This design was run with modified .lib files in place of the original ASAP7 PDK's. Gate delays, capacitances and power were changed (see the excerpt below), so these are not the results of the original ASAP7. The PDK's .lef, .gds and wire RC files are unchanged.

**src/rtl/writeback_arbiter.sv**
```systemverilog
// writeback_arbiter: final writeback stage ahead of the register file.
// Merges the single-cycle ALU result path with the variable-latency load
// return path onto one registered register-file write port. Load data is
// extracted and extended here, queued in a small FIFO, and drained on
// cycles where the ALU path is idle.
//
// Ports:
//   clock, reset          rising-edge clock, async active-low reset
//   alu_wb_valid/rd/value ALU result (never stalled, absolute priority)
//   load_valid/ready      load return handshake
//   load_rd/funct3        load destination and RV32I load type
//   load_addr_lo/word     address bits [1:0] and raw aligned word
//   write_control         registered register-file write {enable, rd, value}
//   pending_mask          bit r set while a load to xr is queued
//   load_error            one-cycle pulse for a dropped bad/misaligned load

package writeback_arbiter_pkg;
  localparam int unsigned XLEN  = 32;
  localparam int unsigned REG_W = 5;

  typedef logic [REG_W-1:0] rv_reg_t;

  typedef struct packed {
    logic            enable;
    rv_reg_t         which_register;
    logic [XLEN-1:0] value;
  } reg_write_control_t;
endpackage

module writeback_arbiter
  import writeback_arbiter_pkg::*;
#(
  parameter int unsigned LOAD_DEPTH = 2
) (
  input  logic               clock,
  input  logic               reset,
  input  logic               alu_wb_valid,
  input  rv_reg_t            alu_wb_rd,
  input  logic [XLEN-1:0]    alu_wb_value,
  input  logic               load_valid,
  output logic               load_ready,
  input  rv_reg_t            load_rd,
  input  logic [2:0]         load_funct3,
  input  logic [1:0]         load_addr_lo,
  input  logic [31:0]        load_word,
  output reg_write_control_t write_control,
  output logic [31:0]        pending_mask,
  output logic               load_error
);

  localparam int unsigned PTR_W = $clog2(LOAD_DEPTH);
  localparam int unsigned CNT_W = PTR_W + 1;
  localparam logic [CNT_W-1:0] DEPTH_C = CNT_W'(LOAD_DEPTH);

  // FIFO storage and bookkeeping
  rv_reg_t            r_ent_rd  [LOAD_DEPTH];
  logic [XLEN-1:0]    r_ent_val [LOAD_DEPTH];
  logic               r_ent_vld [LOAD_DEPTH];
  logic [PTR_W-1:0]   r_head;
  logic [PTR_W-1:0]   r_tail;
  logic [CNT_W-1:0]   r_count;

  // Registered outputs
  reg_write_control_t r_wc;
  logic               r_load_ready;
  logic               r_load_error;

  logic [7:0]         w_byte;
  logic [15:0]        w_half;
  logic [XLEN-1:0]    w_ext;
  logic               w_bad;
  logic               w_accept;
  logic               w_push;
  logic               w_pop;
  logic [CNT_W-1:0]   w_count_nxt;
  logic               w_wr_vld;
  rv_reg_t            w_wr_rd;
  logic [XLEN-1:0]    w_wr_val;
  reg_write_control_t w_wc_nxt;
  logic [31:0]        w_mask;

  // Load data extraction, extension and error classification
  always_comb begin
    w_byte = load_word[{load_addr_lo, 3'b000} +: 8];
    w_half = load_word[{load_addr_lo[1], 4'b0000} +: 16];
    w_ext  = '0;
    w_bad  = 1'b0;
    case (load_funct3)
      3'd0: w_ext = {{24{w_byte[7]}}, w_byte};
      3'd1: begin
        w_ext = {{16{w_half[15]}}, w_half};
        w_bad = load_addr_lo[0];
      end
      3'd2: begin
        w_ext = load_word;
        w_bad = (load_addr_lo != 2'd0);
      end
      3'd4: w_ext = {24'd0, w_byte};
      3'd5: begin
        w_ext = {16'd0, w_half};
        w_bad = load_addr_lo[0];
      end
      default: w_bad = 1'b1;
    endcase
  end

  // Handshake, FIFO push/pop and occupancy update
  always_comb begin
    w_accept    = load_valid & r_load_ready;
    w_push      = w_accept & ~w_bad;
    w_pop       = ~alu_wb_valid & (r_count != '0);
    w_count_nxt = r_count;
    case ({w_push, w_pop})
      2'b10:   w_count_nxt = r_count + CNT_W'(1);
      2'b01:   w_count_nxt = r_count - CNT_W'(1);
      default: w_count_nxt = r_count;
    endcase
  end

  // Write port selection: ALU first, then FIFO head, else idle; x0 squashed
  always_comb begin
    w_wr_vld = 1'b0;
    w_wr_rd  = '0;
    w_wr_val = '0;
    if (alu_wb_valid) begin
      w_wr_vld = 1'b1;
      w_wr_rd  = alu_wb_rd;
      w_wr_val = alu_wb_value;
    end else if (w_pop) begin
      w_wr_vld = 1'b1;
      w_wr_rd  = r_ent_rd[r_head];
      w_wr_val = r_ent_val[r_head];
    end
    w_wc_nxt                = '0;
    w_wc_nxt.enable         = w_wr_vld & (w_wr_rd != '0);
    w_wc_nxt.which_register = w_wc_nxt.enable ? w_wr_rd : '0;
    w_wc_nxt.value          = w_wc_nxt.enable ? w_wr_val : '0;
  end

  // Pending-load mask decoded from the occupied FIFO entries
  always_comb begin
    w_mask = '0;
    for (int unsigned i = 0; i < LOAD_DEPTH; i++) begin
      if (r_ent_vld[PTR_W'(i)]) w_mask[r_ent_rd[PTR_W'(i)]] = 1'b1;
    end
    w_mask[0] = 1'b0;
  end

  always_ff @(posedge clock or negedge reset) begin
    if (!reset) begin
      for (int unsigned i = 0; i < LOAD_DEPTH; i++) begin
        r_ent_rd[PTR_W'(i)]  <= '0;
        r_ent_val[PTR_W'(i)] <= '0;
        r_ent_vld[PTR_W'(i)] <= 1'b0;
      end
      r_head       <= '0;
      r_tail       <= '0;
      r_count      <= '0;
      r_wc         <= '0;
      r_load_ready <= 1'b0;
      r_load_error <= 1'b0;
    end else begin
      r_wc         <= w_wc_nxt;
      r_load_error <= w_accept & w_bad;
      r_load_ready <= (w_count_nxt < DEPTH_C);
      r_count      <= w_count_nxt;
      // head and tail only coincide when empty or full, so pop and push
      // never touch the same slot in one cycle
      if (w_pop) begin
        r_ent_vld[r_head] <= 1'b0;
        r_head            <= r_head + PTR_W'(1);
      end
      if (w_push) begin
        r_ent_rd[r_tail]  <= load_rd;
        r_ent_val[r_tail] <= w_ext;
        r_ent_vld[r_tail] <= 1'b1;
        r_tail            <= r_tail + PTR_W'(1);
      end
    end
  end

  assign write_control = r_wc;
  assign load_ready    = r_load_ready;
  assign load_error    = r_load_error;
  assign pending_mask  = w_mask;

endmodule

```
**config.mk**
```make
export PLATFORM = asap7
export DESIGN_NAME = writeback_arbiter
export DESIGN_NICKNAME = d
export VERILOG_FILES = /design/src/rtl/writeback_arbiter.sv
export SDC_FILE = /design/constraint.sdc
export NUM_CORES = 1
export LEC_CHECK = 0
export ABC_CLOCK_PERIOD_IN_PS = 350
export BUFFER_PORTS_ARGS = -buffer_cell BUFx2_ASAP7_75t_R
export CAP_MARGIN = 20
export CORE_MARGIN = 1.2
export CORE_UTILIZATION = 35
export CORNER = TC
export CTS_BUF_LIST = BUFx16f_ASAP7_75t_R
export DETAILED_ROUTE_END_ITERATION = 12
export PLACE_DENSITY = 0.64
export SLEW_MARGIN = 10
export SYNTH_ARGS = -nofsm -noshare
export SYNTH_HDL_FRONTEND = slang
export SYNTH_SLANG_ARGS = --single-unit
export TC_NLDM_LIB_FILES = /design/modified/asap7sc7p5t_AO_RVT_TT_nldm_211120.lib /design/modified/asap7sc7p5t_INVBUF_RVT_TT_nldm_220122.lib /design/modified/asap7sc7p5t_OA_RVT_TT_nldm_211120.lib /design/modified/asap7sc7p5t_SIMPLE_RVT_TT_nldm_211120.lib /design/modified/asap7sc7p5t_SEQ_RVT_TT_nldm_220123.lib
```
**constraint.sdc**
```tcl
# times in ps, capacitances in fF
create_clock -name clock -period 350 [get_ports clock]
set_input_delay 17.5 -clock clock [delete_from_list [all_inputs] [get_ports clock]]
set_output_delay 17.5 -clock clock [all_outputs]
set_load 1 [all_outputs]
```
**asap7_excerpts/config.mk**
```make
# Some lines of asap7/config.mk
# The design's config.mk overrides what is set with ?=.
export DONT_USE_CELLS          = *x1p*_ASAP7* *xp*_ASAP7*
export DONT_USE_CELLS          += SDF* ICG*
export PLACE_DENSITY ?= 0.60
export MIN_ROUTING_LAYER       ?= M2
export MIN_CLK_ROUTING_LAYER   ?= M4
export MAX_ROUTING_LAYER       ?= M7
```
**asap7_excerpts/tech.lef**
```lef
# Some lines of asap7/lef/asap7_tech_1x_201209.lef
LAYER M2
  TYPE ROUTING ;
  DIRECTION HORIZONTAL ;
  WIDTH 0.018 ;
  PITCH 0.045 0.036 ;
END M2
LAYER M3
  TYPE ROUTING ;
  DIRECTION VERTICAL ;
  PITCH 0.036 ;
  WIDTH 0.018 ;
END M3
LAYER M4
  TYPE ROUTING ;
  DIRECTION HORIZONTAL ;
  PITCH 0.048 ;
  WIDTH 0.024 ;
END M4
LAYER M5
  TYPE ROUTING ;
  DIRECTION VERTICAL ;
  PITCH 0.048 ;
  WIDTH 0.024 ;
END M5
LAYER M6
  TYPE ROUTING ;
  DIRECTION HORIZONTAL ;
  PITCH 0.064 ;
  WIDTH 0.032 ;
END M6
LAYER M7
  TYPE ROUTING ;
  DIRECTION VERTICAL ;
  PITCH 0.064 ;
  WIDTH 0.032 ;
  TYPE ROUTING ;
  DIRECTION VERTICAL ;
END M7
# Some lines of asap7/lef/asap7sc7p5t_28_R_1x_220121a.lef
SITE asap7sc7p5t
  CLASS CORE ;
  SIZE 0.054 BY 0.270 ;
END asap7sc7p5t
```
**asap7_excerpts/setRC.tcl**
```tcl
# Some lines of asap7/setRC.tcl
# Resistance in kohm and capacitance in fF, per um of wire. Final timing uses extracted values instead.
set_layer_rc -layer M2 -resistance 4.62311E-02 -capacitance 1.84542E-01
set_layer_rc -layer M3 -resistance 3.63251E-02 -capacitance 1.53955E-01
set_layer_rc -layer M4 -resistance 2.03083E-02 -capacitance 1.89434E-01
set_layer_rc -layer M5 -resistance 1.93005E-02 -capacitance 1.71593E-01
set_layer_rc -layer M6 -resistance 1.18619E-02 -capacitance 1.76146E-01
set_layer_rc -layer M7 -resistance 1.25311E-02 -capacitance 1.47030E-01
set_wire_rc -signal -resistance 3.23151E-02 -capacitance 1.73323E-01
set_wire_rc -clock -resistance 5.13971E-02 -capacitance 1.44549E-01
```
**asap7_excerpts/modified/cells.lib**
```liberty
/* Modified .lib (not the original ASAP7 values) */
/* An excerpt, not the whole library; the values are the modified ones that the flow read. Cells:
   for some kinds of gate, the type with the most instances after synthesis of run 1. It also covers
   part of the worst setup path after synthesis of run 1. Delay tables are given for some arcs of
   that path, cut to the rows and columns near its slews and loads. Where several tables fit an
   arc's edges, the slowest sets its delay; tables that set no delay on this path are left out. The
   other tables are samples, cut to their first index points. Units and nominal conditions, the same
   in each file, are given once. Other cells, attributes and tables are omitted. */
/* /design/modified/asap7sc7p5t_AO_RVT_TT_nldm_211120.lib (modified) */
library (asap7sc7p5t_AO_RVT_TT_nldm_211120) {
  delay_model : table_lookup;
  capacitive_load_unit (1,ff);
  leakage_power_unit : "1pW";
  time_unit : "1ps";
  voltage_unit : "1V";
  nom_voltage : 0.7;
  lu_table_template (delay_template_7x7_x1) {
    variable_1 : input_net_transition;
    variable_2 : total_output_net_capacitance;
  }
  power_lut_template (power_template_7x7_x1) {
    variable_1 : input_transition_time;
    variable_2 : total_output_net_capacitance;
  }
  cell (AO211x2_ASAP7_75t_R) {
    area : 0.23328;
    pin (Y) {
      direction : output;
      function : "(A1 * A2) + (B) + (C)";
      timing () {
        related_pin : "C";
        timing_sense : positive_unate;
        timing_type : combinational;
        when : "(A1 * !A2 * !B)";
        cell_fall (delay_template_7x7_x1) {
          index_1 ("20, 40");
          index_2 ("1.44, 2.88");
          values ( \
            "35.9675, 40.5985", \
            "42.8906, 47.6023" \
          );
        }
      }
    }
    pin (A1) {
      direction : input;
      capacitance : 1.23937;
    }
    pin (A2) {
      direction : input;
      capacitance : 1.16777;
    }
    pin (B) {
      direction : input;
      capacitance : 1.12358;
    }
    pin (C) {
      direction : input;
      capacitance : 1.17802;
    }
  }
  cell (AOI21x1_ASAP7_75t_R) {
    area : 0.11664;
    leakage_power () {
      value : 162.508;
    }
    pin (Y) {
      direction : output;
      function : "(!A1 * !B) + (!A2 * !B)";
      internal_power () {
        related_pin : "B";
        when : "(!A1 * !A2)";
        rise_power (power_template_7x7_x1) {
          index_1 ("5, 10, 20");
          index_2 ("0.36, 0.72, 1.44");
          values ( \
            "0.281559, 0.28594, 0.291286", \
            "0.275182, 0.280631, 0.285561", \
            "0.274892, 0.274824, 0.276534" \
          );
        }
      }
    }
    pin (A1) {
      direction : input;
      capacitance : 1.52415;
    }
    pin (A2) {
      direction : input;
      capacitance : 1.31971;
    }
    pin (B) {
      direction : input;
      capacitance : 1.55409;
    }
  }
}
/* /design/modified/asap7sc7p5t_INVBUF_RVT_TT_nldm_220122.lib (modified) */
library (asap7sc7p5t_INVBUF_RVT_TT_nldm_211120) {
  lu_table_template (delay_template_7x7_x1) {
    variable_1 : input_net_transition;
    variable_2 : total_output_net_capacitance;
  }
  cell (BUFx12f_ASAP7_75t_R) {
    area : 0.26244;
    pin (Y) {
      direction : output;
      function : "A";
      timing () {
        related_pin : "A";
        timing_sense : positive_unate;
        timing_type : combinational;
        cell_fall (delay_template_7x7_x1) {
          index_1 ("40, 80");
          index_2 ("5.76, 11.52, 23.04, 46.08");
          values ( \
            "28.9682, 31.5261, 35.7663, 43.1801", \
            "37.546, 40.3128, 44.7435, 52.3635" \
          );
        }
      }
    }
    pin (A) {
      direction : input;
      capacitance : 2.34288;
    }
  }
  cell (BUFx2_ASAP7_75t_R) {
    area : 0.0729;
    leakage_power () {
      value : 182.811;
    }
    pin (Y) {
      direction : output;
      function : "A";
    }
    pin (A) {
      direction : input;
      capacitance : 0.534279;
    }
  }
  cell (INVx1_ASAP7_75t_R) {
    area : 0.04374;
    leakage_power () {
      value : 119.712;
    }
    pin (Y) {
      direction : output;
      function : "!A";
      timing () {
        related_pin : "A";
        timing_sense : negative_unate;
        timing_type : combinational;
        cell_rise (delay_template_7x7_x1) {
          index_1 ("5, 10, 20");
          index_2 ("0.72, 1.44");
          values ( \
            "7.25251, 10.3333", \
            "9.13433, 12.1967", \
            "12.1729, 16.032" \
          );
        }
      }
    }
    pin (A) {
      direction : input;
      capacitance : 0.632327;
    }
  }
}
/* /design/modified/asap7sc7p5t_OA_RVT_TT_nldm_211120.lib (modified) */
library (asap7sc7p5t_OA_RVT_TT_nldm_211120) {
  lu_table_template (delay_template_7x7_x1) {
    variable_1 : input_net_transition;
    variable_2 : total_output_net_capacitance;
  }
  cell (OA211x2_ASAP7_75t_R) {
    area : 0.11664;
    pin (Y) {
      direction : output;
      function : "(A1 * B * C) + (A2 * B * C)";
      timing () {
        related_pin : "C";
        timing_sense : positive_unate;
        timing_type : combinational;
        when : "(A1 * A2 * B)";
        cell_fall (delay_template_7x7_x1) {
          index_1 ("5, 10, 20");
          index_2 ("1.44, 2.88");
          values ( \
            "38.486, 42.7031", \
            "40.1938, 44.4355", \
            "43.7882, 48.0252" \
          );
        }
      }
    }
    pin (A1) {
      direction : input;
      capacitance : 0.541782;
    }
    pin (A2) {
      direction : input;
      capacitance : 0.573768;
    }
    pin (B) {
      direction : input;
      capacitance : 0.437131;
    }
    pin (C) {
      direction : input;
      capacitance : 0.448944;
    }
  }
  cell (OA21x2_ASAP7_75t_R) {
    area : 0.10206;
    leakage_power () {
      value : 353.866;
    }
    pin (Y) {
      direction : output;
      function : "(A1 * B) + (A2 * B)";
    }
    pin (A1) {
      direction : input;
      capacitance : 0.615699;
    }
    pin (A2) {
      direction : input;
      capacitance : 0.649229;
    }
    pin (B) {
      direction : input;
      capacitance : 0.635646;
    }
  }
}
/* /design/modified/asap7sc7p5t_SIMPLE_RVT_TT_nldm_211120.lib (modified) */
library (asap7sc7p5t_SIMPLE_RVT_TT_nldm_211120) {
  lu_table_template (delay_template_7x7_x1) {
    variable_1 : input_net_transition;
    variable_2 : total_output_net_capacitance;
  }
  power_lut_template (power_template_7x7_x1) {
    variable_1 : input_transition_time;
    variable_2 : total_output_net_capacitance;
  }
  cell (AND3x1_ASAP7_75t_R) {
    area : 0.08748;
    leakage_power () {
      value : 127.965;
    }
    pin (Y) {
      direction : output;
      function : "(A * B * C)";
      internal_power () {
        related_pin : "C";
        rise_power (power_template_7x7_x1) {
          index_1 ("5, 10, 20");
          index_2 ("0.72, 1.44, 2.88");
          values ( \
            "0.0740353, 0.0772649, 0.080736", \
            "0.0716008, 0.0746823, 0.0781743", \
            "0.0680116, 0.0708074, 0.072542" \
          );
        }
      }
    }
    pin (A) {
      direction : input;
      capacitance : 0.713604;
    }
    pin (B) {
      direction : input;
      capacitance : 0.669148;
    }
    pin (C) {
      direction : input;
      capacitance : 0.668271;
    }
  }
  cell (AND4x2_ASAP7_75t_R) {
    area : 0.11664;
    pin (Y) {
      direction : output;
      function : "(A * B * C * D)";
      timing () {
        related_pin : "B";
        timing_sense : positive_unate;
        timing_type : combinational;
        cell_fall (delay_template_7x7_x1) {
          index_1 ("5, 10, 20");
          index_2 ("5.76, 11.52");
          values ( \
            "32.491, 44.8523", \
            "34.9217, 47.296", \
            "39.5989, 51.9817" \
          );
        }
      }
    }
    pin (A) {
      direction : input;
      capacitance : 0.718863;
    }
    pin (B) {
      direction : input;
      capacitance : 0.666898;
    }
    pin (C) {
      direction : input;
      capacitance : 0.663906;
    }
    pin (D) {
      direction : input;
      capacitance : 0.684637;
    }
  }
  cell (NAND2x1_ASAP7_75t_R) {
    area : 0.08748;
    leakage_power () {
      value : 143.24;
    }
    pin (Y) {
      direction : output;
      function : "(!A) + (!B)";
      timing () {
        related_pin : "A";
        timing_sense : negative_unate;
        timing_type : combinational;
        cell_rise (delay_template_7x7_x1) {
          index_1 ("5, 10, 20");
          index_2 ("0.72, 1.44, 2.88");
          values ( \
            "10.5846, 13.6081, 19.5053", \
            "12.3343, 15.4571, 21.3345", \
            "16.0657, 19.1296, 25.0799" \
          );
        }
      }
    }
    pin (A) {
      direction : input;
      capacitance : 1.27734;
    }
    pin (B) {
      direction : input;
      capacitance : 1.27753;
    }
  }
  cell (NOR2x1_ASAP7_75t_R) {
    area : 0.08748;
    leakage_power () {
      value : 106.682;
    }
    pin (Y) {
      direction : output;
      function : "(!A * !B)";
    }
    pin (A) {
      direction : input;
      capacitance : 0.89121;
    }
    pin (B) {
      direction : input;
      capacitance : 0.90529;
    }
  }
  cell (NOR2x2_ASAP7_75t_R) {
    area : 0.1458;
    pin (Y) {
      direction : output;
      function : "(!A * !B)";
      timing () {
        related_pin : "A";
        timing_sense : negative_unate;
        timing_type : combinational;
        cell_rise (delay_template_7x7_x1) {
          index_1 ("5, 10, 20");
          index_2 ("1.44, 2.88");
          values ( \
            "10.1787, 13.3005", \
            "11.8065, 14.9485", \
            "14.374, 17.8835" \
          );
        }
      }
    }
    pin (A) {
      direction : input;
      capacitance : 1.7184;
    }
    pin (B) {
      direction : input;
      capacitance : 1.82524;
    }
  }
  cell (OR2x2_ASAP7_75t_R) {
    area : 0.08748;
    pin (Y) {
      direction : output;
      function : "(A) + (B)";
      timing () {
        related_pin : "B";
        timing_sense : positive_unate;
        timing_type : combinational;
        cell_fall (delay_template_7x7_x1) {
          index_1 ("10, 20");
          index_2 ("1.44, 2.88, 5.76");
          values ( \
            "21.4478, 24.495, 29.563", \
            "24.3163, 27.364, 32.4363" \
          );
        }
      }
    }
    pin (A) {
      direction : input;
      capacitance : 0.57259;
    }
    pin (B) {
      direction : input;
      capacitance : 0.588463;
    }
  }
  cell (OR3x1_ASAP7_75t_R) {
    area : 0.08748;
    leakage_power () {
      value : 137.313;
    }
    pin (Y) {
      direction : output;
      function : "(A) + (B) + (C)";
    }
    pin (A) {
      direction : input;
      capacitance : 0.668405;
    }
    pin (B) {
      direction : input;
      capacitance : 0.62496;
    }
    pin (C) {
      direction : input;
      capacitance : 0.625283;
    }
  }
  cell (TIEHIx1_ASAP7_75t_R) {
    area : 0.04374;
    leakage_power () {
      value : 1.78874;
    }
    pin (H) {
      direction : output;
      function : "1";
    }
  }
  cell (XNOR2x2_ASAP7_75t_R) {
    area : 0.16038;
    leakage_power () {
      value : 399.748;
    }
    pin (Y) {
      direction : output;
      function : "(A * B) + (!A * !B)";
      timing () {
        related_pin : "A";
        timing_sense : positive_unate;
        timing_type : combinational;
        when : "B";
        cell_rise (delay_template_7x7_x1) {
          index_1 ("5, 10, 20");
          index_2 ("1.44, 2.88, 5.76");
          values ( \
            "21.6738, 25.3315, 31.6131", \
            "22.8165, 26.4738, 32.7566", \
            "25.0416, 28.6868, 34.9462" \
          );
        }
      }
    }
    pin (A) {
      direction : input;
      capacitance : 1.15746;
    }
    pin (B) {
      direction : input;
      capacitance : 1.11901;
    }
  }
}
/* /design/modified/asap7sc7p5t_SEQ_RVT_TT_nldm_220123.lib (modified) */
library (asap7sc7p5t_SEQ_RVT_TT_nldm_220123) {
  lu_table_template (delay_template_7x7) {
    variable_1 : input_net_transition;
    variable_2 : total_output_net_capacitance;
  }
  power_lut_template (passive_power_template_7x1) {
    variable_1 : input_transition_time;
  }
  cell (DFFASRHQNx1_ASAP7_75t_R) {
    area : 0.37908;
    leakage_power () {
      value : 401.091;
    }
    pin (QN) {
      direction : output;
      function : "IQN";
      timing () {
        related_pin : "CLK";
        timing_sense : non_unate;
        timing_type : rising_edge;
        cell_fall (delay_template_7x7) {
          index_1 ("5, 10, 20");
          index_2 ("0.72, 1.44, 2.88");
          values ( \
            "64.8722, 72.0849, 83.348", \
            "66.9945, 74.2238, 85.4923", \
            "71.1576, 78.389, 89.6597" \
          );
        }
      }
    }
    pin (CLK) {
      direction : input;
      capacitance : 0.416609;
      internal_power () {
        when : "(!D * !RESETN * !SETN * !QN)";
        rise_power (passive_power_template_7x1) {
          index_1 ("5, 10, 20");
          values ( \
            "0.333767, 0.330135, 0.324035" \
          );
        }
      }
    }
    pin (D) {
      direction : input;
      capacitance : 0.505511;
    }
    pin (RESETN) {
      direction : input;
      capacitance : 0.665811;
    }
    pin (SETN) {
      direction : input;
      capacitance : 0.971505;
    }
    ff (IQN,IQNN) {
      clear : "!SETN";
      clocked_on : "CLK";
      next_state : "!D";
      preset : "!RESETN";
    }
  }
}
```
The following results are with the modified .lib, not the original.
# ---- Word-level counts from Yosys, hierarchy flattened
# Index checks and enable logic that the tools add are counted.
dict set report classes {
  mux 35
  n_bitwise 13
  shifts 2
  n_addsub 4
  n_eq_ne 6
  n_mul 0
  div 0
  n_reduce_logical 10
  magnitude_cmp 9
}
# cell count
set ops {}
lappend ops {{2-to-1 mux 32 bit} 9}
lappend ops {{one-hot mux 32 bit (5 select lines)} 1}
lappend ops {{bitwise mux 64 bit} 1}
lappend ops {{2-to-1 mux 5 bit} 7}
lappend ops {{demux 32 bit (select 1 bit)} 1}
lappend ops {{bitwise OR 32 bit} 1}
lappend ops {{indexed part select 32 x 6 -> 16 bit} 1}
lappend ops {{indexed part select 32 x 6 -> 8 bit} 1}
lappend ops {{< comparator 5 x 6 -> 1 bit (second input constant)} 2}
lappend ops {{bitwise mux 10 bit} 1}
lappend ops {{demux 1 bit (select 5 bit)} 2}
lappend ops {{greater-or-equal comparator 5 x 1 -> 1 bit (second input constant)} 2}
lappend ops {{== test 3 bit (second input constant)} 2}
lappend ops {{2-to-1 mux 1 bit} 6}
lappend ops {{AND 1 bit} 5}
lappend ops {{demux 5 bit (select 1 bit)} 1}
lappend ops {{nonzero test 5 bit} 1}
lappend ops {{greater-or-equal comparator 2 bit (second input constant)} 2}
lappend ops {{logical AND 1 bit} 4}
lappend ops {{< comparator 2 x 1 -> 1 bit (second input constant)} 2}
lappend ops {{2-to-1 mux 2 bit} 2}
lappend ops {{inverter 1 -> 2 bit} 2}
lappend ops {{one-hot mux 2 bit (2 select lines)} 1}
lappend ops {{nonzero test 2 bit} 2}
lappend ops {{16 further kinds} 20}
dict set report totals {
  inputBits 83
  latch_bits 0
  output_inout_bits 72
  memories 0
  elab_cells 93
  rom_bits 0
  mem_bits_rw 0
  reg_bits 120
}

# ---- Depth between registers and ports, before layout
# Gate-level depths: netlist of run 1.
dict set report depth {
  word_depth 10
  depth_mapped 8
  mapped_depth_nobuf 5
}

# ---- Worst setup path before layout of run 1
# Ideal clock, no wire load.
dict set report synth_timing {
  path_kind {flip-flop to flip-flop}
  start {register r_head}
  end {register r_wc (netlist bit write_control[10])}
  arrival_time_ps 305.9
  path_stages_with_launch 9
  synth_period_minus_slack_ps 337.0
  slack_ps 13.0
  setup_ps 31.0
  required_ps 319.0
  path_buffers 3
  path_cell_list {DFFASRHQNx1 > BUFx2 > AO211x2 > BUFx6f > OR2x2 > OA211x2 > AND4x2 > BUFx12f > NOR2x2}
}
# element line
set synth_rtl {}
lappend synth_rtl {{start, declared} 59} ;# logic [PTR_W-1:0] r_head;
lappend synth_rtl {{start signal, assigned} 171} ;# r_head <= r_head + PTR_W'(1);
lappend synth_rtl {{end signal, assigned} 163} ;# r_wc <= w_wc_nxt;
lappend synth_rtl {{end, declared} 64} ;# reg_write_control_t r_wc;

# ---- The excerpt's cells in the synthesized netlist of run 1
# cell count total_area_um2
set synth_cell_usage {}
lappend synth_cell_usage {DFFASRHQNx1 120 45.490}
lappend synth_cell_usage {INVx1 66 2.887}
lappend synth_cell_usage {AND3x1 62 5.424}
lappend synth_cell_usage {NOR2x1 40 3.499}
lappend synth_cell_usage {AOI21x1 37 4.316}
lappend synth_cell_usage {NAND2x1 35 3.062}
lappend synth_cell_usage {OR3x1 35 3.062}
lappend synth_cell_usage {OA21x2 33 3.368}
lappend synth_cell_usage {NOR2x2 29 4.228}
lappend synth_cell_usage {BUFx2 27 1.968}
lappend synth_cell_usage {AO211x2 4 0.933}
lappend synth_cell_usage {BUFx12f 3 0.787}
lappend synth_cell_usage {XNOR2x2 3 0.481}
lappend synth_cell_usage {OA211x2 3 0.350}
lappend synth_cell_usage {OR2x2 3 0.262}
lappend synth_cell_usage {AND4x2 1 0.117}
lappend synth_cell_usage {TIEHIx1 1 0.044}
lappend synth_cell_usage {{other types (22)} 156 18.794}
lappend synth_cell_usage {{all cells} 658 99.071}

# ---- Cell delays on the worst setup path before layout of run 1
# Ideal clock, no wire load.
dict set report synth_launch {
  path_kind {flip-flop to flip-flop}
  launch_clk_at_ps 0.0
}
# cell arc edge_in_out input_transition_ps fanout load_fF cell_delay_ps out_arrival_ps
set synth_path_arcs {}
lappend synth_path_arcs {DFFASRHQNx1 CLK->QN rise->fall 0.0 1 0.53 60.9 60.9}
lappend synth_path_arcs {BUFx2 A->Y fall->fall 24.2 4 5.11 33.9 94.8}
lappend synth_path_arcs {AO211x2 C->Y fall->fall 22.9 1 1.20 36.2 131.0}
lappend synth_path_arcs {BUFx6f A->Y fall->fall 13.4 8 6.89 23.0 153.9}
lappend synth_path_arcs {OR2x2 B->Y fall->fall 13.2 1 0.44 20.2 174.2}
lappend synth_path_arcs {OA211x2 C->Y fall->fall 8.1 2 1.29 39.1 213.3}
lappend synth_path_arcs {AND4x2 B->Y fall->fall 15.7 6 9.70 46.0 259.3}
lappend synth_path_arcs {BUFx12f A->Y fall->fall 46.4 10 17.18 35.0 294.4}
lappend synth_path_arcs {NOR2x2 A->Y fall->rise 17.8 1 0.51 11.6 305.9}
dict set report synth_capture {
  arrival_time_ps 305.9
  required_ps 319.0
  slack_ps 13.0
}

The following results are with the modified .lib, not the original.
==> results of run 1 <==
## routing by layer
metal	vias to the layer above	routed length, um
M1	2838	-
M2	4279	932
M3	436	1110
M4	84	254
M5	0	84
M6	0	0
M7	-	0
## cells in the mapped netlist, types with 20 or more instances
| cell type | count | share of area [%] |
|---|---|---|
| NOR2x1 | 40 | 3.5 |
| OR3x1 | 35 | 3.1 |
| OA21x2 | 33 | 3.4 |
| BUFx2 | 27 | 2.0 |
| INVx1 | 66 | 2.9 |
| OAI22x1 | 32 | 4.7 |
| AO21x1 | 25 | 2.2 |
| NOR2x2 | 29 | 4.3 |
| AND3x1 | 62 | 5.5 |
| AO22x1 | 31 | 4.1 |
| AOI21x1 | 37 | 4.4 |
| AND2x2 | 20 | 1.8 |
| NAND2x1 | 35 | 3.1 |
| DFFASRHQNx1 | 120 | 46 |
## power by group through the flow
stage / Clock (mW) / Combinational, mW / Sequential, mW
6_report: 0.512 / 0.769 / 0.895
5_1_grt: 0.529 / 0.812 / 0.906
4_1_cts: 0.514 / 0.755 / 0.901
3_5_place_dp: 0 / 0.735 / 0.910
3_3_place_gp: 0 / 0.731 / 0.909
2_1_floorplan: 0 / 0.593 / 0.898
## kinds of logic (layout without fill, tap and decap cells)
group | count (synthesis) | in the layout | share of synthesized area, %
AND/OR/NAND/NOR | 231 | 231 | 22.3
AO/OA/AOI/OAI | 189 | 189 | 23.8
flip-flops | 120 | 120 | 45.9
buffers and inverters | 113 | 344 | 7.42
XOR/XNOR | 3 | 3 | 0.486
other | 2 | 121 | 0.0883
## worst max-delay path, delay by kind of cell, from the launching register on
kind                   cells  cell delay (ps)
AO/OA/AOI/OAI              2               77
buffers and inverters      3               88
flip-flops                 1               76
AND/OR/NAND/NOR            3               73
## path summary, 6_finish.rpt
kind	from	endpoint	slack [ps]	depth (start not counted)
worst max-delay path	r_count[0]	write_control[17]	-5	8
worst min-delay path	alu_wb_value[15]	write_control[15]	1	4
worst max register to register	r_count[0]	write_control[17]	-5	8
worst min register to register	r_ent_rd[6]	write_control[33]	87	2
max in group asynchronous	reset	write_control[36]	259	5
min in group asynchronous	reset	r_ent_val[58]	13	5
## state kept, by name, summed over array words and instances (netlist names)
| register | count |
|---|---|
| r_ent_rd | 10 |
| r_ent_vld | 2 |
| r_head | 1 |
| r_tail | 1 |
| r_count | 2 |
| load_ready | 1 |
| write_control | 38 |
| r_ent_val | 64 |
| load_error | 1 |
## what timing repair did
| action | in CTS | in global routing |
|---|---|---|
| pin swaps | 2 | 4 |
| hold endpoints to repair | 69 | 3 |
| setup buffers | 6 | 6 |
| hold buffers | 50 | 1 |
| endpoints found under the setup margin | 32 | 61 |
| resized for setup | 0 | 9 |
## area by class of cell
class                           count  area, um2
Clock buffer                       17       5.45
Clock inverter                     13      0.787
Fill cell                        1473        146
Inverter                           67       2.95
Multi-Input combinational cell    423       46.2
Sequential cell                   120       45.5
Tap cell                          122       3.56
Tie cell                          121       5.29
Timing Repair Buffer              247       19.5
## metrics by stage
stage / cell area, um2 / setup WS [ps] / total power, mW
3_3_place_gp: 118 / -16.1 / 1.64
2_1_floorplan: 104 / 13.0 / 1.49
6_report: 129 / -5.08 / 2.18
3_5_place_dp: 118 / -23.6 / 1.65
4_1_cts: 128 / 0.693 / 2.17
5_1_grt: 129 / -12.8 / 2.25
==> summary.md, run 1 <==
| Metric | Value |
|---|---|
| Status | `complete, but fails checks` |
| Failing checks | `setup timing` |
| Routed Antenna Nets | `0` |
| Slowest CP cell | `DFFASRHQNx1` |
| Sink Count | `120` |
| Setup TNS | `-38.0 ps` |
| Final setup viols | `16` |
| Setup ws final | `-5.08 ps` |
| First-pass GRT wire length | `3.68 mm` |
| Starting density of the core | `35.9%` |
| # diodes | `0` |
| Worst vdd ir | `6300 uV` |
| Clock Pin Slew Worst Setup and Hold Paths | `11 ps` |
| Die height | `19.2 um` |
| M4 Usage GRT | `between 3 and 4%` |
| Dpl cells | `just over 1000` |
| Max Freq | `2820 MHz` |
| Avg Inst Size Synth | `0.151 um2` |
| DRT Pass-1 Iters | `4` |
| Cell internal pwr | `about 1.5 mW` |
| Drt total wl | `2.38 mm` |
| Global route hottest layer | `M2` |
| Combinational Power Share | `35.3%` |
| Crit path DAT | `a little under 400 ps` |
| Final clock skew | `around 6.8 ps` |
| Wire length per cell | `2.11 um` |
| Final Util | `46.9%` |
| Seq pwr share | `between 40% and 50%` |
| CTS tree | `done` |
| GR Layer Usage M3 | `14.7%` |
| Synthesized netlist cell count | `658` |
| Mapped Area | `99.1 um2` |
| Slowest Stage Delay on Critical Path | `76 ps` |
| Power density over the cells | `16800 nW/um2` |
| Max cap viols | `0` |
| Fin. max-slew vios | `0` |
| Slew headroom | `39.6%` |
| Number of port buffers | `153` |
| Full die area | `370 um2` |
| Post-synth ARST share | `100%` |
| CTS Buffer Depth | `2` |
| Tcrit/Tclk final | `101%` |
| GRT overflow | `0` |
| Commonest non-fill, non-tap cell in the layout | `BUFx2` |
| LEAKAGE | `135 nW` |
| Top Ports | `155` |
| Worst setup EP type | `flop` |
| First DRT Iteration DRCs | `175` |
| # rows | `61` |
| Crit path cell chain | `BUFx3, BUFx3, AO211x2, OR2x2, OA211x2, AND4x2, BUFx10, NOR2x2` |
| Area growth syn-to-layout | `30.5%` |
| Grt M2 use | `18.7%` |
| Final net count | `approximately 1100` |
| #FFs+latches synth | `120` |
| RSZ-0062 raised after global routing | `yes` |
| CP Data Required Time | `386 ps` |
| Net Sw Frac | `between 30% and 40%` |
| Core Area | `~280 um2` |
| Ratio of cells with drive above 1 in the final layout | `38.1%` |
| Horiz. Die Dim | `between 15 and 20 um` |
| Crit path kind | `flop to flop` |
| Fin. Hold Viols | `0` |
| Vias in the first global route | `around 6900` |
| Largest net degree at the start of global routing | `90` |
| Via count | `7637` |
| Switch Pwr | `706 uW` |
| Library cells used by synthesis | `39` |
| Fin crit period | `355 ps` |
| Drt drc | `0` |
| WHS | `1.30 ps` |
| Tightest Pin Transition | `193 ps` |
| DR vias/cell | `between 6 and 7` |
| Critical Path Most Common Cell | `BUFx3` |
| CP Launch Type | `flop` |
| Gpl congestion | `around 0.57` |
| Yosys warns | `1` |
| Peak fanout along the critical path | `18` |
| Clock Tree Root | `BUFx16f` |
| Finished Layout Cells | `1130` |
| Clock power share | `23.5%` |
| HP Class | `input port to flop` |
| Hpwl dp | `1.78 mm` |
| CTS HTree Levels | `4` |
| Sequential fraction of the synthesis area | `45.9%` |
| CTS buffer count | `17` |
| Worst-Skew Late Latency | `63 ps` |
| Main synth FF type | `DFFASRHQNx1` |
| Commonest non-fill, non-tap cells in the layout | `BUFx2 (202), DFFASRHQNx1 (120), TIEHIx1 (120)` |
| Gr usage total | `approximately 7.9%` |
No activity file was read; power rests on OpenSTA's default activity.
==> run 2, diff against run 1 <==
--- a/config.mk
+++ b/config.mk
@@ -14,6 +14,7 @@
 export CTS_BUF_LIST = BUFx16f_ASAP7_75t_R
 export DETAILED_ROUTE_END_ITERATION = 12
 export PLACE_DENSITY = 0.64
+export REMOVE_ABC_BUFFERS = 1
 export SLEW_MARGIN = 10
 export SYNTH_ARGS = -nofsm -noshare
 export SYNTH_HDL_FRONTEND = slang
The following results are with the modified .lib, not the original.
==> summary.md, run 2 (synthesis results as in run 1) <==
| Metric | Value |
|---|---|
| Die height | `19.2 um` |
| Core Area | `276 um2` |
| Power density over the cells | `~17000 nW/um2` |
| Slowest Stage Delay on Critical Path | `93 ps` |
| Final clock skew | `between 5 and 6 ps` |
| Clock Pin Slew Worst Setup and Hold Paths | `around 11 ps` |
| Status | `complete, but fails checks` |
| First DRT Iteration DRCs | `183` |
| Final setup viols | `4` |
| # diodes | `0` |
| Top Ports | `155` |
| HP Class | `input port to flop` |
| Failing checks | `setup timing` |
| CTS buffer count | `17` |
| Register with the most flip-flops | `r_ent_val` |
| Worst Hold Path Cells | `4` |
| Fin. max-slew vios | `0` |
| Slowest CP cell | `DFFASRHQNx1` |
| Slew headroom | `between 60% and 70%` |
| Setup TNS | `-1.33 ps` |
| Tightest Pin Transition | `113 ps` |
| Worst R2R Start | `r_count[0]` |
| Horiz. Die Dim | `19.2 um` |
| CP Launch Type | `flop` |
| Area growth syn-to-layout | `32.2%` |
| Crit path buffers/inverters | `3` |
| Hpwl dp | `1.71 mm` |
| # fillers | `1452` |
| Fin. Hold Viols | `0` |
| First-pass GRT wire length | `3.60 mm` |
| Peak fanout along the critical path | `6` |
| Worst setup EP type | `flop` |
| Max reg flops | `64` |
| Sink Count | `120` |
| Delay-heaviest family, CP | `flip-flops` |
| Starting density of the core | `a little over a third` |
| Commonest non-fill, non-tap cells in the layout | `BUFx2 (214), DFFASRHQNx1 (120), TIEHIx1 (120)` |
| RSZ-0062 raised after global routing | `yes` |
| DRT Pass-1 Iters | `4` |
| Setup ws final | `-0.600 ps` |
| Drt drc | `0` |
| Dpl cells | `1037` |
| Gr usage total | `7.73%` |
| Fin crit period | `roughly 350 ps` |
| Vias in the first global route | `just under 7000` |
| Largest net degree at the start of global routing | `61` |
| Via count | `7618` |
| Drt total wl | `between 2 and 2.5 mm` |
| WHS | `1.74 ps` |
| Final net count | `1094` |
| # rows | `61` |
| Clock Tree Root | `BUFx16f` |
| Stages on the worst setup path | `8` |
| Full die area | `370 um2` |
| CTS HTree Levels | `4` |
| LEAKAGE | `around 140 nW` |
| Worst vdd ir | `6160 uV` |
| CP startpoint | `r_count[0]` |
| Tcrit/Tclk final | `100%` |
| Worst-Skew Late Latency | `61 ps` |
| Finished Layout Cells | `~1100` |
| DR vias/cell | `6.66` |
| Max cap viols | `0` |
| Routed Antenna Nets | `0` |
| Critical Path Most Common Cell | `BUFx3` |
| Fin area | `between 100 and 150 um2` |
| Crit path DAT | `385 ps` |
| Crit path kind | `flop to flop` |
| Ratio of cells with drive above 1 in the final layout | `38.3%` |
| Wire length per cell | `2.11 um` |
| GRT overflow | `0` |
| Reg2Reg Depth | `8` |
| Crit path cell chain | `BUFx3, AO211x2, OR2x2, OA211x2, AND4x2, BUFx3, BUFx12f, NOR2x1` |
| DP Area | `118 um2` |
| CTS tree | `done` |
| Gpl congestion | `0.570` |
| CP Data Required Time | `384 ps` |
| Commonest non-fill, non-tap cell in the layout | `BUFx2` |
| Worst hold path startpoint | `alu_wb_rd[0]` |
| Max Freq | `2850 MHz` |
| Number of port buffers | `153` |
| CTS Buffer Depth | `2` |
run 2: through the flow:
step	setup slack [ps]	total power, mW	util (%)
5_1_grt	-8.87	2.25	47.5
3_5_place_dp	-4.91	1.65	42.9
2_1_floorplan	-304	1.46	-
6_report	-0.600	2.18	47.5
3_3_place_gp	-0.539	1.64	42.9
4_1_cts	0.328	2.16	46.8
run 2: worst paths after layout:
kind | end | slack [ps]
hold / removal | write_control[32] | 2
hold reg to reg | r_ent_val[12] | 89
min in group asynchronous | write_control[24] | 5
setup / recovery | write_control[31] | -0.6
max in group asynchronous | r_ent_val[3] | 290
setup reg to reg | write_control[31] | -0.6
run 2: area by class of cell:
class,count,area (um2),area share [%]
well taps,122,3.56,2.72
clock inverters,12,0.569,0.434
repair buffers,261,21.5,16.4
inverters,67,2.95,2.25
multi-input cells,423,46.2,35.3
tie cells,121,5.29,4.04
clock buffers,17,5.45,4.16
flip-flops and latches,120,45.5,34.7
run 2: layer usage:
metal  track usage (%)  routed length (um)
M3                14.0                1080
M7                   0                   0
M4                2.80                 260
M2                18.9                 969
M6                   0                   0
M5                2.62                  99
run 2: repair_timing:
action | in CTS | in global routing
setup buffers | 2 | 9
gates resized for setup | 0 | 10
gates cloned | 0 | 3
endpoints found under the hold margin | 77 | 0
hold buffers | 63 | 0
endpoints found under the setup margin | 5 | 56
pin swaps | 1 | 13
run 2: worst min-delay path, cell delays in order:
cell and delay [ps]:
BUFx2 18, AOI22x1 13, OA21x2 21, INVx1 8
run 2: where the power goes:
group / switching, mW / internal, mW
logic: 0.390 / 0.403
clock network: 0.172 / 0.321
registers: 0.138 / 0.760
==> run 3, diff against run 2 <==
--- a/config.mk
+++ b/config.mk
@@ -5,7 +5,7 @@
 export SDC_FILE = /design/constraint.sdc
 export NUM_CORES = 1
 export LEC_CHECK = 0
-export ABC_CLOCK_PERIOD_IN_PS = 350
+export ABC_CLOCK_PERIOD_IN_PS = 450
 export BUFFER_PORTS_ARGS = -buffer_cell BUFx2_ASAP7_75t_R
 export CAP_MARGIN = 20
 export CORE_MARGIN = 1.2
@@ -13,10 +13,12 @@
 export CORNER = TC
 export CTS_BUF_LIST = BUFx16f_ASAP7_75t_R
 export DETAILED_ROUTE_END_ITERATION = 12
-export PLACE_DENSITY = 0.64
+export MAX_ROUTING_LAYER = M5
+export PLACE_DENSITY = 0.62
 export REMOVE_ABC_BUFFERS = 1
 export SLEW_MARGIN = 10
 export SYNTH_ARGS = -nofsm -noshare
 export SYNTH_HDL_FRONTEND = slang
 export SYNTH_SLANG_ARGS = --single-unit
 export TC_NLDM_LIB_FILES = /design/modified/asap7sc7p5t_AO_RVT_TT_nldm_211120.lib /design/modified/asap7sc7p5t_INVBUF_RVT_TT_nldm_220122.lib /design/modified/asap7sc7p5t_OA_RVT_TT_nldm_211120.lib /design/modified/asap7sc7p5t_SIMPLE_RVT_TT_nldm_211120.lib /design/modified/asap7sc7p5t_SEQ_RVT_TT_nldm_220123.lib
+export TNS_END_PERCENT = 30
==> constraint.sdc (replaced) <==
# times in ps, capacitances in fF
create_clock -name clock -period 450 [get_ports clock]
set_input_delay 22.5 -clock clock [delete_from_list [all_inputs] [get_ports clock]]
set_output_delay 22.5 -clock clock [all_outputs]
set_load 1 [all_outputs]
The following results are with the modified .lib, not the original.
==> summary.md, run 3 (synthesis results as in run 1) <==
| Metric | Value |
|---|---|
| CP Data Required Time | `499 ps` |
| GRT overflow | `0` |
| CTS buffer count | `17` |
| Fin area | `127 um2` |
| Die height | `19.2 um` |
| Commonest non-fill, non-tap cell in the layout | `BUFx2` |
| Fin. Hold Viols | `0` |
| Peak fanout along the critical path | `23` |
| Worst vdd ir | `4440 uV` |
| Status | `completed` |
| CP Launch Type | `flop` |
| Via count | `7430` |
| Combinational Power Share | `31.8%` |
| Horiz. Die Dim | `just under 20 um` |
| First DRT Iteration DRCs | `160` |
| # diodes | `0` |
| Core Area | `~280 um2` |
| HP Class | `input port to flop` |
| Clock power share | `26.6%` |
| CTS HTree Levels | `4` |
| Worst-Skew Late Latency | `64 ps` |
| RSZ-0062 raised after global routing | `no` |
| Switch Pwr | `556 uW` |
| Fin. max-slew vios | `0` |
| Reg2Reg Depth | `6` |
| Gpl congestion | `0.642` |
| DR vias/cell | `6.80` |
| Finished Layout Cells | `1092` |
| Commonest non-fill, non-tap cells in the layout | `BUFx2 (189), DFFASRHQNx1 (120), TIEHIx1 (120)` |
| DRT Pass-1 Iters | `4` |
| Drt drc | `0` |
| Clock Tree Root | `BUFx16f` |
| Final net count | `1040` |
| # rows | `just over 60` |
| Final clock skew | `9.12 ps` |
| Tcrit/Tclk final | `88.2%` |
| Max reg flops | `64` |
| Power density over the cells | `13600 nW/um2` |
| Routed Antenna Nets | `0` |
| Worst Setup EP | `write_control[17]` |
| Starting density of the core | `a little over a third` |
| Full die area | `370 um2` |
| Ratio of cells with drive above 1 in the final layout | `between 30% and 40%` |
| First-pass GRT wire length | `3.66 mm` |
| Final setup viols | `0` |
| Slowest Stage Delay on Critical Path | `111 ps` |
| Max Freq | `2520 MHz` |
| FF-to-FF End | `write_control[17]` |
| Largest net degree at the start of global routing | `71` |
| Cell internal pwr | `1.16 mW` |
| Crit path buffers/inverters | `1` |
| Register with the most flip-flops | `r_ent_val` |
| Setup TNS | `0 ps` |
| Clock Pin Slew Worst Setup and Hold Paths | `13 ps` |
| Post-cts sizing count | `0` |
| Slew headroom | `about a fifth` |
| Postcts setup bufs | `0` |
| Crit path DAT | `446 ps` |
| WHS | `1.04 ps` |
| Drt total wl | `about 2.4 mm` |
| Slowest CP cell | `DFFASRHQNx1` |
| Vias in the first global route | `6863` |
| LEAKAGE | `130 nW` |
| Worst setup EP type | `flop` |
| Delay-heaviest family, CP | `simple AND/OR/NAND/NOR gates` |
| Seq pwr share | `a little over two fifths` |
| Crit path cell chain | `AOI21x1, NAND2x1, OA211x2, AND4x2, BUFx6f, NOR2x2` |
| Crit path kind | `flop to flop` |
| CP startpoint | `r_count[1]` |
| Tightest Pin Transition | `256 ps` |
| CTS Buffer Depth | `2` |
| Hpwl dp | `1.71 mm` |
| Fin crit period | `397 ps` |
| Wire length per cell | `2.17 um` |
| Net Sw Frac | `32.4%` |
| Max cap viols | `0` |
| Gr usage total | `10.3%` |
| Worst R2R Start | `r_count[1]` |
| Top Ports | `155` |
| Dpl cells | `1022` |
| Stages on the worst setup path | `6` |
| DP Area | `116 um2` |
| Number of port buffers | `~150` |
| Sink Count | `120` |
| Reg2reg setup slack | `53 ps` |
| CTS tree | `done` |
| Area growth syn-to-layout | `27.8%` |
run 3: worst reg2reg max path, stage by stage (launching register included):
cell,delay (ps)
DFFASRHQNx1,111
AOI21x1,45
NAND2x1,49
OA211x2,45
AND4x2,50
BUFx6f,42
NOR2x2,44
run 3: what timing repair did:
| item | CTS | global route |
|---|---|---|
| hold buffers | 37 | 1 |
| endpoints found under the setup margin | 0 | 0 |
| hold endpoints to repair | 100 | 1 |
run 3: metrics by stage:
stage / worst slack, ps / power [mW] / utilization, %
final: 53.2 / 1.72 / 45.9
after global routing: 37.5 / 1.77 / 45.9
after global placement: 67.8 / 1.26 / 42.2
after detailed placement: 61.9 / 1.26 / 42.2
after CTS: 57.5 / 1.73 / 45.9
after floorplan: -204 / 1.14 / -
run 3: cell type report:
| cell class | instances | area [um2] |
|---|---|---|
| Tap cell | 122 | 3.56 |
| Multi-Input combinational cell | 423 | 46.1 |
| Clock inverter | 12 | 0.933 |
| Sequential cell | 120 | 45.5 |
| Clock buffer | 20 | 6.42 |
| Tie cell | 121 | 5.29 |
| Fill cell | 1494 | 149 |
| Timing Repair Buffer | 207 | 15.8 |
| Inverter | 67 | 2.95 |
run 3: worst min path at each step:
| stage | endpoint | startpoint | cells after the start |
|---|---|---|---|
| 2_1_floorplan | load_error | reset | 0 |
| 3_3_place_gp | load_error | load_valid | 2 |
| 3_5_place_dp | load_error | load_valid | 2 |
| 4_1_cts | write_control[34] | alu_wb_rd[2] | 4 |
| 5_1_grt | write_control[34] | alu_wb_rd[2] | 4 |
| 6_report | write_control[31] | alu_wb_value[31] | 4 |
run 3: power groups by stage:
| stage | registers, mW | logic, mW | clock network, mW |
|---|---|---|---|
| detailed placement | 0.722 | 0.543 | 0 |
| floorplan | 0.710 | 0.428 | 0 |
| CTS | 0.715 | 0.550 | 0.460 |
| global route | 0.724 | 0.577 | 0.473 |
| finish | 0.715 | 0.547 | 0.457 |
| global placement | 0.720 | 0.540 | 0 |
run 3: metal layers:
| layer | GRT usage (%) | vias to the layer above | share of wire (%) | wire length (um) |
|---|---|---|---|---|
| M5 | 2.72 | 0 | 4.5 | 106 |
| M6 | - | 0 | 0 | 0 |
| M2 | 18.9 | 4108 | 40 | 946 |
| M4 | 2.73 | 105 | 10 | 239 |
| M7 | - | - | 0 | 0 |
| M3 | 14.6 | 457 | 45 | 1080 |
| M1 | - | 2760 | - | - |
